**src/rtl/ahb_apb_pkg.sv**
```systemverilog
// Shared AHB/APB encodings and the bridge state type.
package ahb_apb_pkg;

    localparam logic [1:0] HTRANS_IDLE   = 2'b00;
    localparam logic [1:0] HTRANS_BUSY   = 2'b01;
    localparam logic [1:0] HTRANS_NONSEQ = 2'b10;
    localparam logic [1:0] HTRANS_SEQ    = 2'b11;

    localparam logic [2:0] HSIZE_BYTE    = 3'b000;
    localparam logic [2:0] HSIZE_HALF    = 3'b001;
    localparam logic [2:0] HSIZE_WORD    = 3'b010;
    localparam logic [2:0] HSIZE_DWORD   = 3'b011;

    localparam logic [2:0] HBURST_SINGLE = 3'b000;
    localparam logic [2:0] HBURST_INCR   = 3'b001;
    localparam logic [2:0] HBURST_WRAP4  = 3'b010;
    localparam logic [2:0] HBURST_INCR4  = 3'b011;
    localparam logic [2:0] HBURST_WRAP8  = 3'b100;
    localparam logic [2:0] HBURST_INCR8  = 3'b101;
    localparam logic [2:0] HBURST_WRAP16 = 3'b110;
    localparam logic [2:0] HBURST_INCR16 = 3'b111;

    typedef enum logic [2:0] {
        ST_IDLE   = 3'd0,
        ST_WDATA  = 3'd1,
        ST_SETUP  = 3'd2,
        ST_ACCESS = 3'd3,
        ST_ERR1   = 3'd4,
        ST_ERR2   = 3'd5
    } bridge_state_e;

    // The APB side is 32 bits wide, so anything wider than a word is refused.
    function automatic logic size_supported(input logic [2:0] size);
        return size <= HSIZE_WORD;
    endfunction

endpackage

```
**src/rtl/ahb2apb_strb.sv**
```systemverilog
// Byte-strobe decode for an APB write from transfer size and address low bits.
module ahb2apb_strb
    import ahb_apb_pkg::*;
#(
    parameter int DATA_WIDTH = 32
) (
    input  logic [1:0]              addr_lo,
    input  logic [2:0]              size,
    input  logic                    write,
    output logic [DATA_WIDTH/8-1:0] strb
);

    localparam int STRB_W = DATA_WIDTH / 8;

    // Reads never drive strobes; halfwords align to the halfword lane.
    always_comb begin
        strb = '0;
        if (write) begin
            case (size)
                HSIZE_BYTE: strb = STRB_W'(1) << addr_lo;
                HSIZE_HALF: strb = STRB_W'(3) << {addr_lo[1], 1'b0};
                HSIZE_WORD: strb = '1;
                default:    strb = '0;
            endcase
        end
    end

endmodule

```
**src/rtl/ahb2apb_bridge.sv**
```systemverilog
// AHB-Lite slave to APB4 master bridge; one transfer in flight at a time.
//
// state  | meaning
// IDLE   | ready for a new AHB transfer
// WDATA  | AHB write data phase, capturing hwdata
// SETUP  | APB setup cycle (psel, no penable)
// ACCESS | APB access cycle, waiting on pready
// ERR1   | first ERROR response cycle (hreadyout low)
// ERR2   | second ERROR response cycle (hreadyout high)
module ahb2apb_bridge
    import ahb_apb_pkg::*;
#(
    parameter int ADDR_WIDTH = 32,
    parameter int DATA_WIDTH = 32
) (
    input  logic                    hclk,
    input  logic                    hrst,
    input  logic                    hsel,
    input  logic [ADDR_WIDTH-1:0]   haddr,
    input  logic                    hwrite,
    input  logic [1:0]              htrans,
    input  logic [2:0]              hsize,
    input  logic [DATA_WIDTH-1:0]   hwdata,
    input  logic                    hready,
    output logic                    hreadyout,
    output logic                    hresp,
    output logic [DATA_WIDTH-1:0]   hrdata,
    output logic [ADDR_WIDTH-1:0]   paddr,
    output logic                    psel,
    output logic                    penable,
    output logic                    pwrite,
    output logic [DATA_WIDTH-1:0]   pwdata,
    output logic [DATA_WIDTH/8-1:0] pstrb,
    input  logic [DATA_WIDTH-1:0]   prdata,
    input  logic                    pready,
    input  logic                    pslverr
);

    bridge_state_e           state;
    logic [2:0]              size_q;
    logic [DATA_WIDTH/8-1:0] strb_next;
    logic                    valid_xfer;
    logic                    access_done;
    logic                    access_err;
    logic                    accept;

    assign valid_xfer  = hsel & htrans[1] & hready;
    assign access_done = (state == ST_ACCESS) & pready & ~pslverr;
    assign access_err  = (state == ST_ACCESS) & pready & pslverr;

    // New transfers are taken only where this slave is driving hreadyout high.
    assign accept = valid_xfer &
                    ((state == ST_IDLE) | (state == ST_ERR2) | access_done);

    // Strobes come from the registered address phase so they are ready by SETUP.
    ahb2apb_strb #(
        .DATA_WIDTH (DATA_WIDTH)
    ) u_strb (
        .addr_lo (paddr[1:0]),
        .size    (size_q),
        .write   (pwrite),
        .strb    (strb_next)
    );

    // State sequencing and the registered APB address/control/data.
    always_ff @(posedge hclk) begin
        if (hrst) begin
            state  <= ST_IDLE;
            paddr  <= '0;
            pwrite <= 1'b0;
            pwdata <= '0;
            pstrb  <= '0;
            size_q <= '0;
        end else if (accept) begin
            paddr  <= haddr;
            pwrite <= hwrite;
            size_q <= hsize;
            pstrb  <= '0;
            if (!size_supported(hsize)) begin
                state <= ST_ERR1;
            end else if (hwrite) begin
                state <= ST_WDATA;
            end else begin
                state <= ST_SETUP;
            end
        end else begin
            case (state)
                ST_IDLE:   state <= ST_IDLE;
                ST_WDATA: begin
                    pwdata <= hwdata;
                    pstrb  <= strb_next;
                    state  <= ST_SETUP;
                end
                ST_SETUP:  state <= ST_ACCESS;
                ST_ACCESS: begin
                    if (pready) begin
                        state <= pslverr ? ST_ERR2 : ST_IDLE;
                    end
                end
                ST_ERR1:   state <= ST_ERR2;
                ST_ERR2:   state <= ST_IDLE;
                default:   state <= ST_IDLE;
            endcase
        end
    end

    assign psel    = (state == ST_SETUP) | (state == ST_ACCESS);
    assign penable = (state == ST_ACCESS);

    // AHB response decode; ACCESS follows pready so completion costs no extra cycle.
    always_comb begin
        hreadyout = 1'b1;
        case (state)
            ST_IDLE:   hreadyout = 1'b1;
            ST_WDATA:  hreadyout = 1'b0;
            ST_SETUP:  hreadyout = 1'b0;
            ST_ACCESS: hreadyout = access_done;
            ST_ERR1:   hreadyout = 1'b0;
            ST_ERR2:   hreadyout = 1'b1;
            default:   hreadyout = 1'b1;
        endcase
    end

    assign hresp  = (state == ST_ERR1) | (state == ST_ERR2) | access_err;
    assign hrdata = (access_done & ~pwrite) ? prdata : '0;

endmodule

```
**config.mk**
```make
export PLATFORM = asap7
export DESIGN_NAME = ahb2apb_bridge
export DESIGN_NICKNAME = d
export VERILOG_FILES = /design/src/rtl/ahb_apb_pkg.sv /design/src/rtl/ahb2apb_strb.sv /design/src/rtl/ahb2apb_bridge.sv
export SDC_FILE = /design/constraint.sdc
export NUM_CORES = 1
export LEC_CHECK = 0
export BUFFER_PORTS_ARGS = -buffer_cell BUFx4_ASAP7_75t_R
export CORE_UTILIZATION = 35
export CORNER = TC
export CTS_BUF_LIST = BUFx4_ASAP7_75t_R BUFx8_ASAP7_75t_R
export CTS_CLUSTER_DIAMETER = 8
export DETAILED_ROUTE_END_ITERATION = 10
export PLACE_DENSITY = 0.74
export SLEW_MARGIN = 20
export SYNTH_ARGS = -nofsm -noshare
export SYNTH_HDL_FRONTEND = slang
export SYNTH_SLANG_ARGS = --single-unit
```
**constraint.sdc**
```tcl
# times in ps, capacitances in fF
create_clock -name hclk -period 343 [get_ports hclk]
set_clock_uncertainty 15 [all_clocks]
set_input_delay 68.6 -clock hclk [delete_from_list [all_inputs] [get_ports hclk]]
set_output_delay 68.6 -clock hclk [all_outputs]
set_load 10 [all_outputs]
```
# Yosys cells after proc, flatten, opt, wreduce, memory -nomap -nowiden
# Index checks and enable logic that the tools add are counted.
[word_totals]
in_bits = 108
regBits = 75
[op_classes]
shifts = 2
n_eq_ne = 8
mux = 10
magnitude_cmp = 1
bitwise_logic = 15
reduce_logical = 5
[op_table]
columns = ["op", "count"]
rows = [
  ["$mux W32", 1],
  ["$mux W3", 4],
  ["$pmux W3 S4", 1],
  ["$pmux W4 S3", 1],
  ["$eq A3 B2 Y1 const B", 3],
  ["$and A1 B1 Y1", 7],
  ["$eq A3 B1 Y1 const B", 2],
  ["$eq A3 B3 Y1 const B", 2],
  ["$logic_not A3 Y1", 2],
  ["$or A1 B1 Y1", 5],
  ["$mux W4", 1],
  ["$shl A1 B2 Y4 const A", 1],
  ["$shl A2 B2 Y4 const A", 1],
  ["$le A3 B2 Y1 const B", 1],
  ["$ne A3 B1 Y1 const B", 1],
  ["$not A1 Y1", 3],
  ["$reduce_or A3 Y1", 1],
  ["$mux W2", 1],
  ["$pmux W1 S2", 1],
  ["$reduce_and A2 Y1", 1],
  ["$reduce_or A2 Y1", 1],
]

# Depth between registers and ports, before layout
# Gate-level depths: netlist of run 1.
[logic_depth]
word_depth = 7
ltp_mapped = 7
ltp_nobuf = 5

# Cells and area by module
# From an unflattened synthesis of run 1, not the netlist that was laid out.
[hier_totals]
cells_unflattened = 397
hier_area_um2 = 48.989
[modules_own_cells]
columns = ["mod", "cells_each", "instances", "area_each_um2", "seq_area_each_um2"]
rows = [
  ["ahb2apb_bridge", 385, 1, 47.866, 21.870],
  ["ahb2apb_strb", 12, 1, 1.123, 0.000],
]

# Least setup slack after synthesis of run 1
# OpenSTA, ideal clock, no wires.
[synth_timing]
path_kind = "register to output"
startpoint = "register state[0]"
endpoint = "output hrdata[10]"
n_path_buf = 2
path_stages_with_launch = 7
slack_ps = -4.2
t_arrival_ps = 263.6
t_required_ps = 259.4
cell_sequence = "DFFHQNx1 -> BUFx4f -> NOR2x1 -> AND2x2 -> AND4x1 -> BUFx2 -> AND2x2"
[synth_between]
elab_chain_len = 5
[synth_lines]
columns = ["item", "line", "rtl"]
rows = [
  ["start: declaration", "ahb2apb_bridge.sv:39", "bridge_state_e state;"],
  ["start signal: assignment", "ahb2apb_bridge.sv:97", "state <= pslverr ? ST_ERR2 : ST_IDLE;"],
  ["$eq A3 B2 Y1", "--", ""],
  ["via penable", "ahb2apb_bridge.sv:30", "output logic penable,"],
  ["$and A1 B1 Y1 (2 in a row)", "ahb2apb_bridge.sv:48", "assign access_done = (state == ST_ACCESS) & pready & ~pslverr;"],
  ["$and A1 B1 Y1", "ahb2apb_bridge.sv:125", "assign hrdata = (access_done & ~pwrite) ? prdata : '0;"],
  ["$mux W32", "ahb2apb_bridge.sv:125", ""],
  ["end: declaration", "ahb2apb_bridge.sv:27", "output logic [DATA_WIDTH-1:0] hrdata,"],
]
# The timed path passes the listed nets, and every way through them passes these cells.

# Worst setup path in the final report of run 1
[layout_timing]
startpoint = "register state[1]"
endpoint = "output hrdata[29]"
[layout_between]
elab_chain_len = 5
[layout_lines]
columns = ["item", "line"]
rows = [
  ["$eq A3 B2 Y1", "ahb2apb_bridge.sv:48"],
  ["$and A1 B1 Y1 (2 in a row)", "ahb2apb_bridge.sv:48"],
  ["$and A1 B1 Y1", "ahb2apb_bridge.sv:125"],
  ["$mux W32", "ahb2apb_bridge.sv:125"],
]
# No other way between the ends.

==> results of run 1 <==
## metrics by stage
step	hold slack, ps	instance area (sq um)	worst slack (ps)
2_1_floorplan	48.3	49.1	9.63
4_1_cts	4.87	78.9	-31.0
5_1_grt	3.04	79.8	-42.2
6_report	7.63	79.8	-30.6
3_5_place_dp	67.4	71.9	21.8
3_3_place_gp	66.9	71.9	23.3
## worst min-delay path by stage
stage | start | endpoint | depth (start not counted)
after detailed placement | size_q[2] | size_q[2] | 2
after floorplan | hrst | state[0] | 1
after CTS | hrst | state[0] | 2
after global routing | hrst | state[0] | 2
final | hrst | state[1] | 2
after global placement | size_q[2] | size_q[2] | 2
## layout make-up
cell class                 instances  share of cell area, %
tap                               86                   3.14
timing repair buffer             227                   34.7
inverter                          77                   4.26
clock buffer                      10                   1.37
clock inverter                     6                  0.457
sequential                        75                   27.4
multi-input combinational        213                   28.7
## critical path, cell delays in order (launching register included)
cell                  delay (ps)
DFFHQNx1_ASAP7_75t_R          58
NOR2x1_ASAP7_75t_R            20
AND2x4_ASAP7_75t_R            23
AND4x2_ASAP7_75t_R            49
BUFx6f_ASAP7_75t_R            28
AND2x4_ASAP7_75t_R            23
BUFx12f_ASAP7_75t_R           19
## placed cells by master, fill, tap and decap left out, types with 4 or more instances in the layout
cell                  netlist  final
AOI21x1_ASAP7_75t_R        10     10
OA211x2_ASAP7_75t_R        72     72
AO21x1_ASAP7_75t_R          6      6
BUFx4_ASAP7_75t_R           0    188
NAND2x1_ASAP7_75t_R        74     74
BUFx12f_ASAP7_75t_R         1     25
INVx2_ASAP7_75t_R           1      7
DFFHQNx1_ASAP7_75t_R       75     75
AND2x2_ASAP7_75t_R         35      9
BUFx6f_ASAP7_75t_R          1     14
INVx1_ASAP7_75t_R          76     75
OR3x1_ASAP7_75t_R           4      4
AND2x4_ASAP7_75t_R          1     27
BUFx3_ASAP7_75t_R           3      9
## sequential cells by signal (all words and copies together), names as in the netlist
signal / cells
paddr: 32
pwdata: 32
pstrb: 4
size_q: 3
state: 3
pwrite: 1
## metal layers
metal,GRT usage [%],vias to the layer above,wire length [microns]
M7,0,-,0
M6,0,0,0
M5,4.60,0,118
M4,5.83,137,179
M3,14.6,318,567
M2,16.7,2078,460
M1,-,1676,-
## timing repair
| action | CTS | global route |
|---|---|---|
| hold buffers | 0 | 0 |
| setup buffers | 2 | 0 |
| pin swaps | 15 | 7 |
| setup endpoints to repair | 33 | 33 |
| cloned | 3 | 0 |
| gates resized for setup | 115 | 10 |
## cell families after synthesis
kind of cell / Yosys count
simple gates: 121
buf+inv: 105
compound gates: 92
flops: 75
## power groups by stage
stage                     clock network (mW)  logic (mW)  registers, mW
after floorplan                            0       0.139          0.311
after global placement                     0       0.207          0.313
after detailed placement                   0       0.209          0.313
after CTS                              0.154       0.211          0.302
after global routing                   0.162       0.218          0.303
final                                  0.150       0.211          0.302
==> reports/qor.yml, run 1 <==
grt_first_pass_wirelength_microns: 2050
avgSynthCellArea_sq_um: 0.125
drive_gt1_share_pct: 58.9
multiInputGateArea_sq_um: 22.9
static-leakage-power_nw: 102
initial_utilization_pct: 35.9
drc_viols: 0
power-per-cell-area_mw_per_mm2: 8310
synth_top_cells_by_area: "DFFHQNx1_ASAP7_75t_R, OA211x2_ASAP7_75t_R, NAND2x1_ASAP7_75t_R"
ys_dominant_reg_cell: "DFFHQNx1_ASAP7_75t_R"
critical_path_fanouts_max: 8
ys_seq_area_share_pct: 44.6
min_period_over_period_pct: 109
clkLatencyLatePin_ps: 63
number_of_buffers_added_by_the_clock_tree_synthesis_step: 9
worst-r2r-cell-count: 6
slew_violations: 0
yosysTopAreaCell: "DFFHQNx1_ASAP7_75t_R"
async_reset_ff_share_pct: 0
largest_family_of_logic_cells_by_synthesized_area: "simple AND/OR/NAND/NOR gates"
final_critical_path_setup_slack_ps: -30.6
ctsHtreeMaxLevel: 3
synth.cell_area_sq_um: 49.1
synthSimpleGateAreaFrac_pct: 21.8
rsz_0062_raised_after_global_routing: "yes"
timing.fmax_mhz: 2680
viasPerCell: 6.06
pin_count_of_the_biggest_net_entering_global_routing: 73
slew_worst_pin_ps: 142
route.vias.total: 4209
synthesized_area_fraction_occupied_by_ao_oa_aoi_and_oai_cells_pct: 21.7
syn_inst: 393
groute.usage.overall_pct: 8.38
comb_power_share_pct: 31.8
critical_path_required_ps: 259
failed_checks: "negative setup slack"
synth_common_cells: "INVx1_ASAP7_75t_R, DFFHQNx1_ASAP7_75t_R, NAND2x1_ASAP7_75t_R"
floorplan.core_area_sq_um: 137
report.final.hold_viol_count: 0
die_x_microns: 13.8
die_area_sq_um: 192
avgRoutedWirePerCell_microns: 1.91
place.detailed.hpwl_microns: 980
placedCellCount: 673
internal-power_uw: 443
power.share.sequential_pct: 45.5
cts_tree: "built"
postRouteAntennaNets: 0
critical_path_arrival_ps: 290
max-slew-margin-rel_pct: 55.5
endpoint: "hrdata[29]"
rrSetupSlack_ps: 44
detailedRoute.firstPassIterationCount: 3
layout-area-overhead-vs-synth_pct: 62.5
report.final.setup_viol: 32
worstReg2RegStart: "state[1]"
final-seq-area_sq_um: 21.9
r2r_end: "paddr[13]"
clock_path_buffers: 2
synth-adder-area-share_pct: 0
cts_root_buf: "BUFx4_ASAP7_75t_R"
proportion_of_total_power_due_to_net_switching_pct: 33.2
finalNonFillerCells: 694
number_of_filler_cells_placed_in_the_layout: 647
crit_path_start: "state[1]"
finalNetCount: 711
ir_drop_uv: 2120
die-height_microns: 13.8
place.port_buffers: 211
detailedRoute.firstIterationViolations: 51
via_count_of_the_first_global_routing_pass: 4154
timing.setup.critical_path_class: "reg2out"
max_cap_viol_count: 0
synthesis.yosys.warnings: 1
post-synth-top-area-fraction_pct: 44.6
layout_min_cycle_time_ps: 374
clock_sinks: 75
floorplan.io_pins: 213
num_rows: 43
outcome: "finished, violations left"
yosys_register_bits: 75
worst_setup_hold_path_clk_slew_ps: 23
synth_xor_xnor_area_share_pct: 0
synth_cell_type_count: 24
tns_ps: -895
gp_congestion: 0.583
switchingPower_uw: 220
min-delay-path-class: "in2reg"
overflow: 0
power.clock.fraction_pct: 22.7
report.power.total_uw: 663
final_core_util_pct: 58.4
routed_wirelength_microns: 1330
antenna_cells_inserted: 0
syn-num-nets: 501
worstSetupStartpointType: "flip-flop"
synth.most_common_cell: "INVx1_ASAP7_75t_R"
critical_path.endpoint_type: "output pin"
Power figures use the tool's default switching activity.
==> run 2: changes to the inputs <==
Settings changed: CTS_BUF_LIST BUFx4_ASAP7_75t_R BUFx8_ASAP7_75t_R to unset, MAX_ROUTING_LAYER set to M5.
==> reports/qor.yml, run 2 (synthesis results as in run 1) <==
outcome: "finished, violations left"
failed_checks: "negative setup slack"
power-per-cell-area_mw_per_mm2: 8620
worstSetupStartpointType: "flip-flop"
worst_setup_hold_path_clk_slew_ps: 22
grt_first_pass_wirelength_microns: 2040
critical_path_required_ps: 259
ir_drop_uv: 3050
initial_utilization_pct: 35.9
report.power.total_uw: 688
placedCellCount: 673
max-slew-margin-rel_pct: 62.6
report.final.hold_viol_count: 0
routed_wirelength_microns: 1330
ctsHtreeMaxLevel: 3
place.port_buffers: 211
gp_congestion: 0.631
die-height_microns: 13.8
detailedRoute.firstIterationViolations: 69
multiInputGateArea_sq_um: 22.8
cp_common_cell: "BUFx6f_ASAP7_75t_R"
pin_count_of_the_biggest_net_entering_global_routing: 73
largest_registers: "paddr x32, pwdata x32, pstrb x4"
tns_ps: -860
place.detailed.hpwl_microns: 967
antenna_cells_inserted: 0
hold_startpoint: "hrst"
via_count_of_the_first_global_routing_pass: 4058
floorplan.core_area_sq_um: 137
critPathSlowestCell: "DFFHQNx1_ASAP7_75t_R"
critical-path-top-delay-family: "simple AND/OR/NAND/NOR gates"
detail_route.wirelength.m2_microns: 483
cts_tree: "built"
viasPerCell: 5.96
critical_path_arrival_ps: 290
floorplan.io_pins: 213
layout_min_cycle_time_ps: 373
detailedRoute.firstPassIterationCount: 4
clock_sinks: 75
critical_path_fanouts_max: 8
slew_worst_pin_ps: 120
overflow: 0
r2r_end: "paddr[29]"
finalNonFillerCells: 694
number_of_buffers_added_by_the_clock_tree_synthesis_step: 9
clock_path_buffers: 2
worst_hold_path.num_cells: 2
final_critical_path_setup_slack_ps: -30.4
rrSetupSlack_ps: 44
die_area_sq_um: 192
avgRoutedWirePerCell_microns: 1.92
layout-area-overhead-vs-synth_pct: 62.5
post_cts_hold_buffer_count: 0
worst-r2r-cell-count: 6
groute.usage.overall_pct: 11.0
slew_violations: 0
hold-path-endpoint: "state[1]"
min_period_over_period_pct: 109
cts_root_buf: "BUFx4_ASAP7_75t_R"
rsz_0062_raised_after_global_routing: "yes"
path_buf_inv: 2
mostFrequentLayoutCells: "BUFx4_ASAP7_75t_R, INVx1_ASAP7_75t_R, DFFHQNx1_ASAP7_75t_R"
crit_chain: "NOR2x1 > AND2x4 > AND4x2 > BUFx6f > AND2x2 > BUFx6f"
postRouteAntennaNets: 0
max_cap_viol_count: 0
drive_gt1_share_pct: 58.9
timing.setup.critical_path_class: "reg2out"
m4_length_microns: 162
final-seq-area_sq_um: 21.9
number_of_filler_cells_placed_in_the_layout: 652
top_layer_used: "M5"
critical_path.endpoint_type: "output pin"
timing.fmax_mhz: 2680
static-leakage-power_nw: 102
die_x_microns: 13.8
drc_viols: 0
min-delay-path-class: "in2reg"
m3_length_microns: 557
cpPeakStageDelay_ps: 58
finalNetCount: 711
route.vias.total: 4133
report.final.setup_viol: 32
num_rows: 43
worstReg2RegStart: "state[1]"
clkLatencyLatePin_ps: 62
mostFrequentLayoutCell: "BUFx4_ASAP7_75t_R"
run 2: changes by cell type in the layout (fill, tap and decap cells not counted):
cell                 change
INVx2_ASAP7_75t_R        -5
BUFx10_ASAP7_75t_R       +3
BUFx2_ASAP7_75t_R        +3
AND2x2_ASAP7_75t_R       +2
AND2x4_ASAP7_75t_R       -2
BUFx12f_ASAP7_75t_R      -2
BUFx4f_ASAP7_75t_R       +2
BUFx6f_ASAP7_75t_R       +1
BUFx8_ASAP7_75t_R        -1
INVx3_ASAP7_75t_R        -1
run 2: area by class of cell:
cell class	count	area share, %
clock buffers	16	2.23
well taps	86	3.14
flip-flops and latches	75	27.4
multi-input cells	213	28.5
inverters	77	4.26
repair buffers	227	34.4
run 2: worst register-to-register path, delay by kind of cell, from the launching register on:
| family | cells | stage delay (ps) |
|---|---|---|
| compound gates | 2 | 83 |
| buf+inv | 2 | 66 |
| simple gates | 2 | 65 |
| flops | 1 | 58 |
run 2: how the worst max path moves through the flow:
stage	startpoint	end	slack, ps	cells past startpoint
after detailed placement	pready	paddr[18]	21	7
after CTS	state[0]	hrdata[29]	-29	6
after floorplan	state[0]	hrdata[10]	10	6
after global placement	pready	paddr[20]	23	7
final	state[1]	hrdata[20]	-30	6
after global routing	state[0]	hrdata[0]	-43	6
run 2: power by group:
group          internal (mW)  total, mW  switching [mW]
registers              0.288      0.302          0.0140
logic                 0.0933      0.211           0.117
clock network         0.0904      0.175          0.0846
run 2: stage by stage:
stage | hold slack (ps) | instance area (sq um) | setup slack [ps] | utilization (%)
2_1_floorplan | 48.3 | 49.1 | 9.63 | -
3_3_place_gp | 66.9 | 72.0 | 23.2 | 52.6
3_5_place_dp | 67.1 | 72.0 | 20.6 | 52.6
4_1_cts | 5.77 | 78.4 | -29.1 | 57.4
5_1_grt | 2.96 | 79.8 | -43.4 | 58.4
6_report | 8.37 | 79.8 | -30.4 | 58.4
run 2: timing repair:
action,in CTS,in global routing
setup buffers,2,0
hold endpoints to repair,0,0
pin swaps,14,12
endpoints found under the setup margin,33,33
gates resized for setup,105,16
cloned,3,0
run 2: routing by layer:
layer | vias to the layer above | track usage, %
M1 | 1676 | -
M2 | 1990 | 17.9
M3 | 321 | 14.3
M4 | 146 | 5.15
M5 | 0 | 4.69
M6 | 0 | -
M7 | - | -
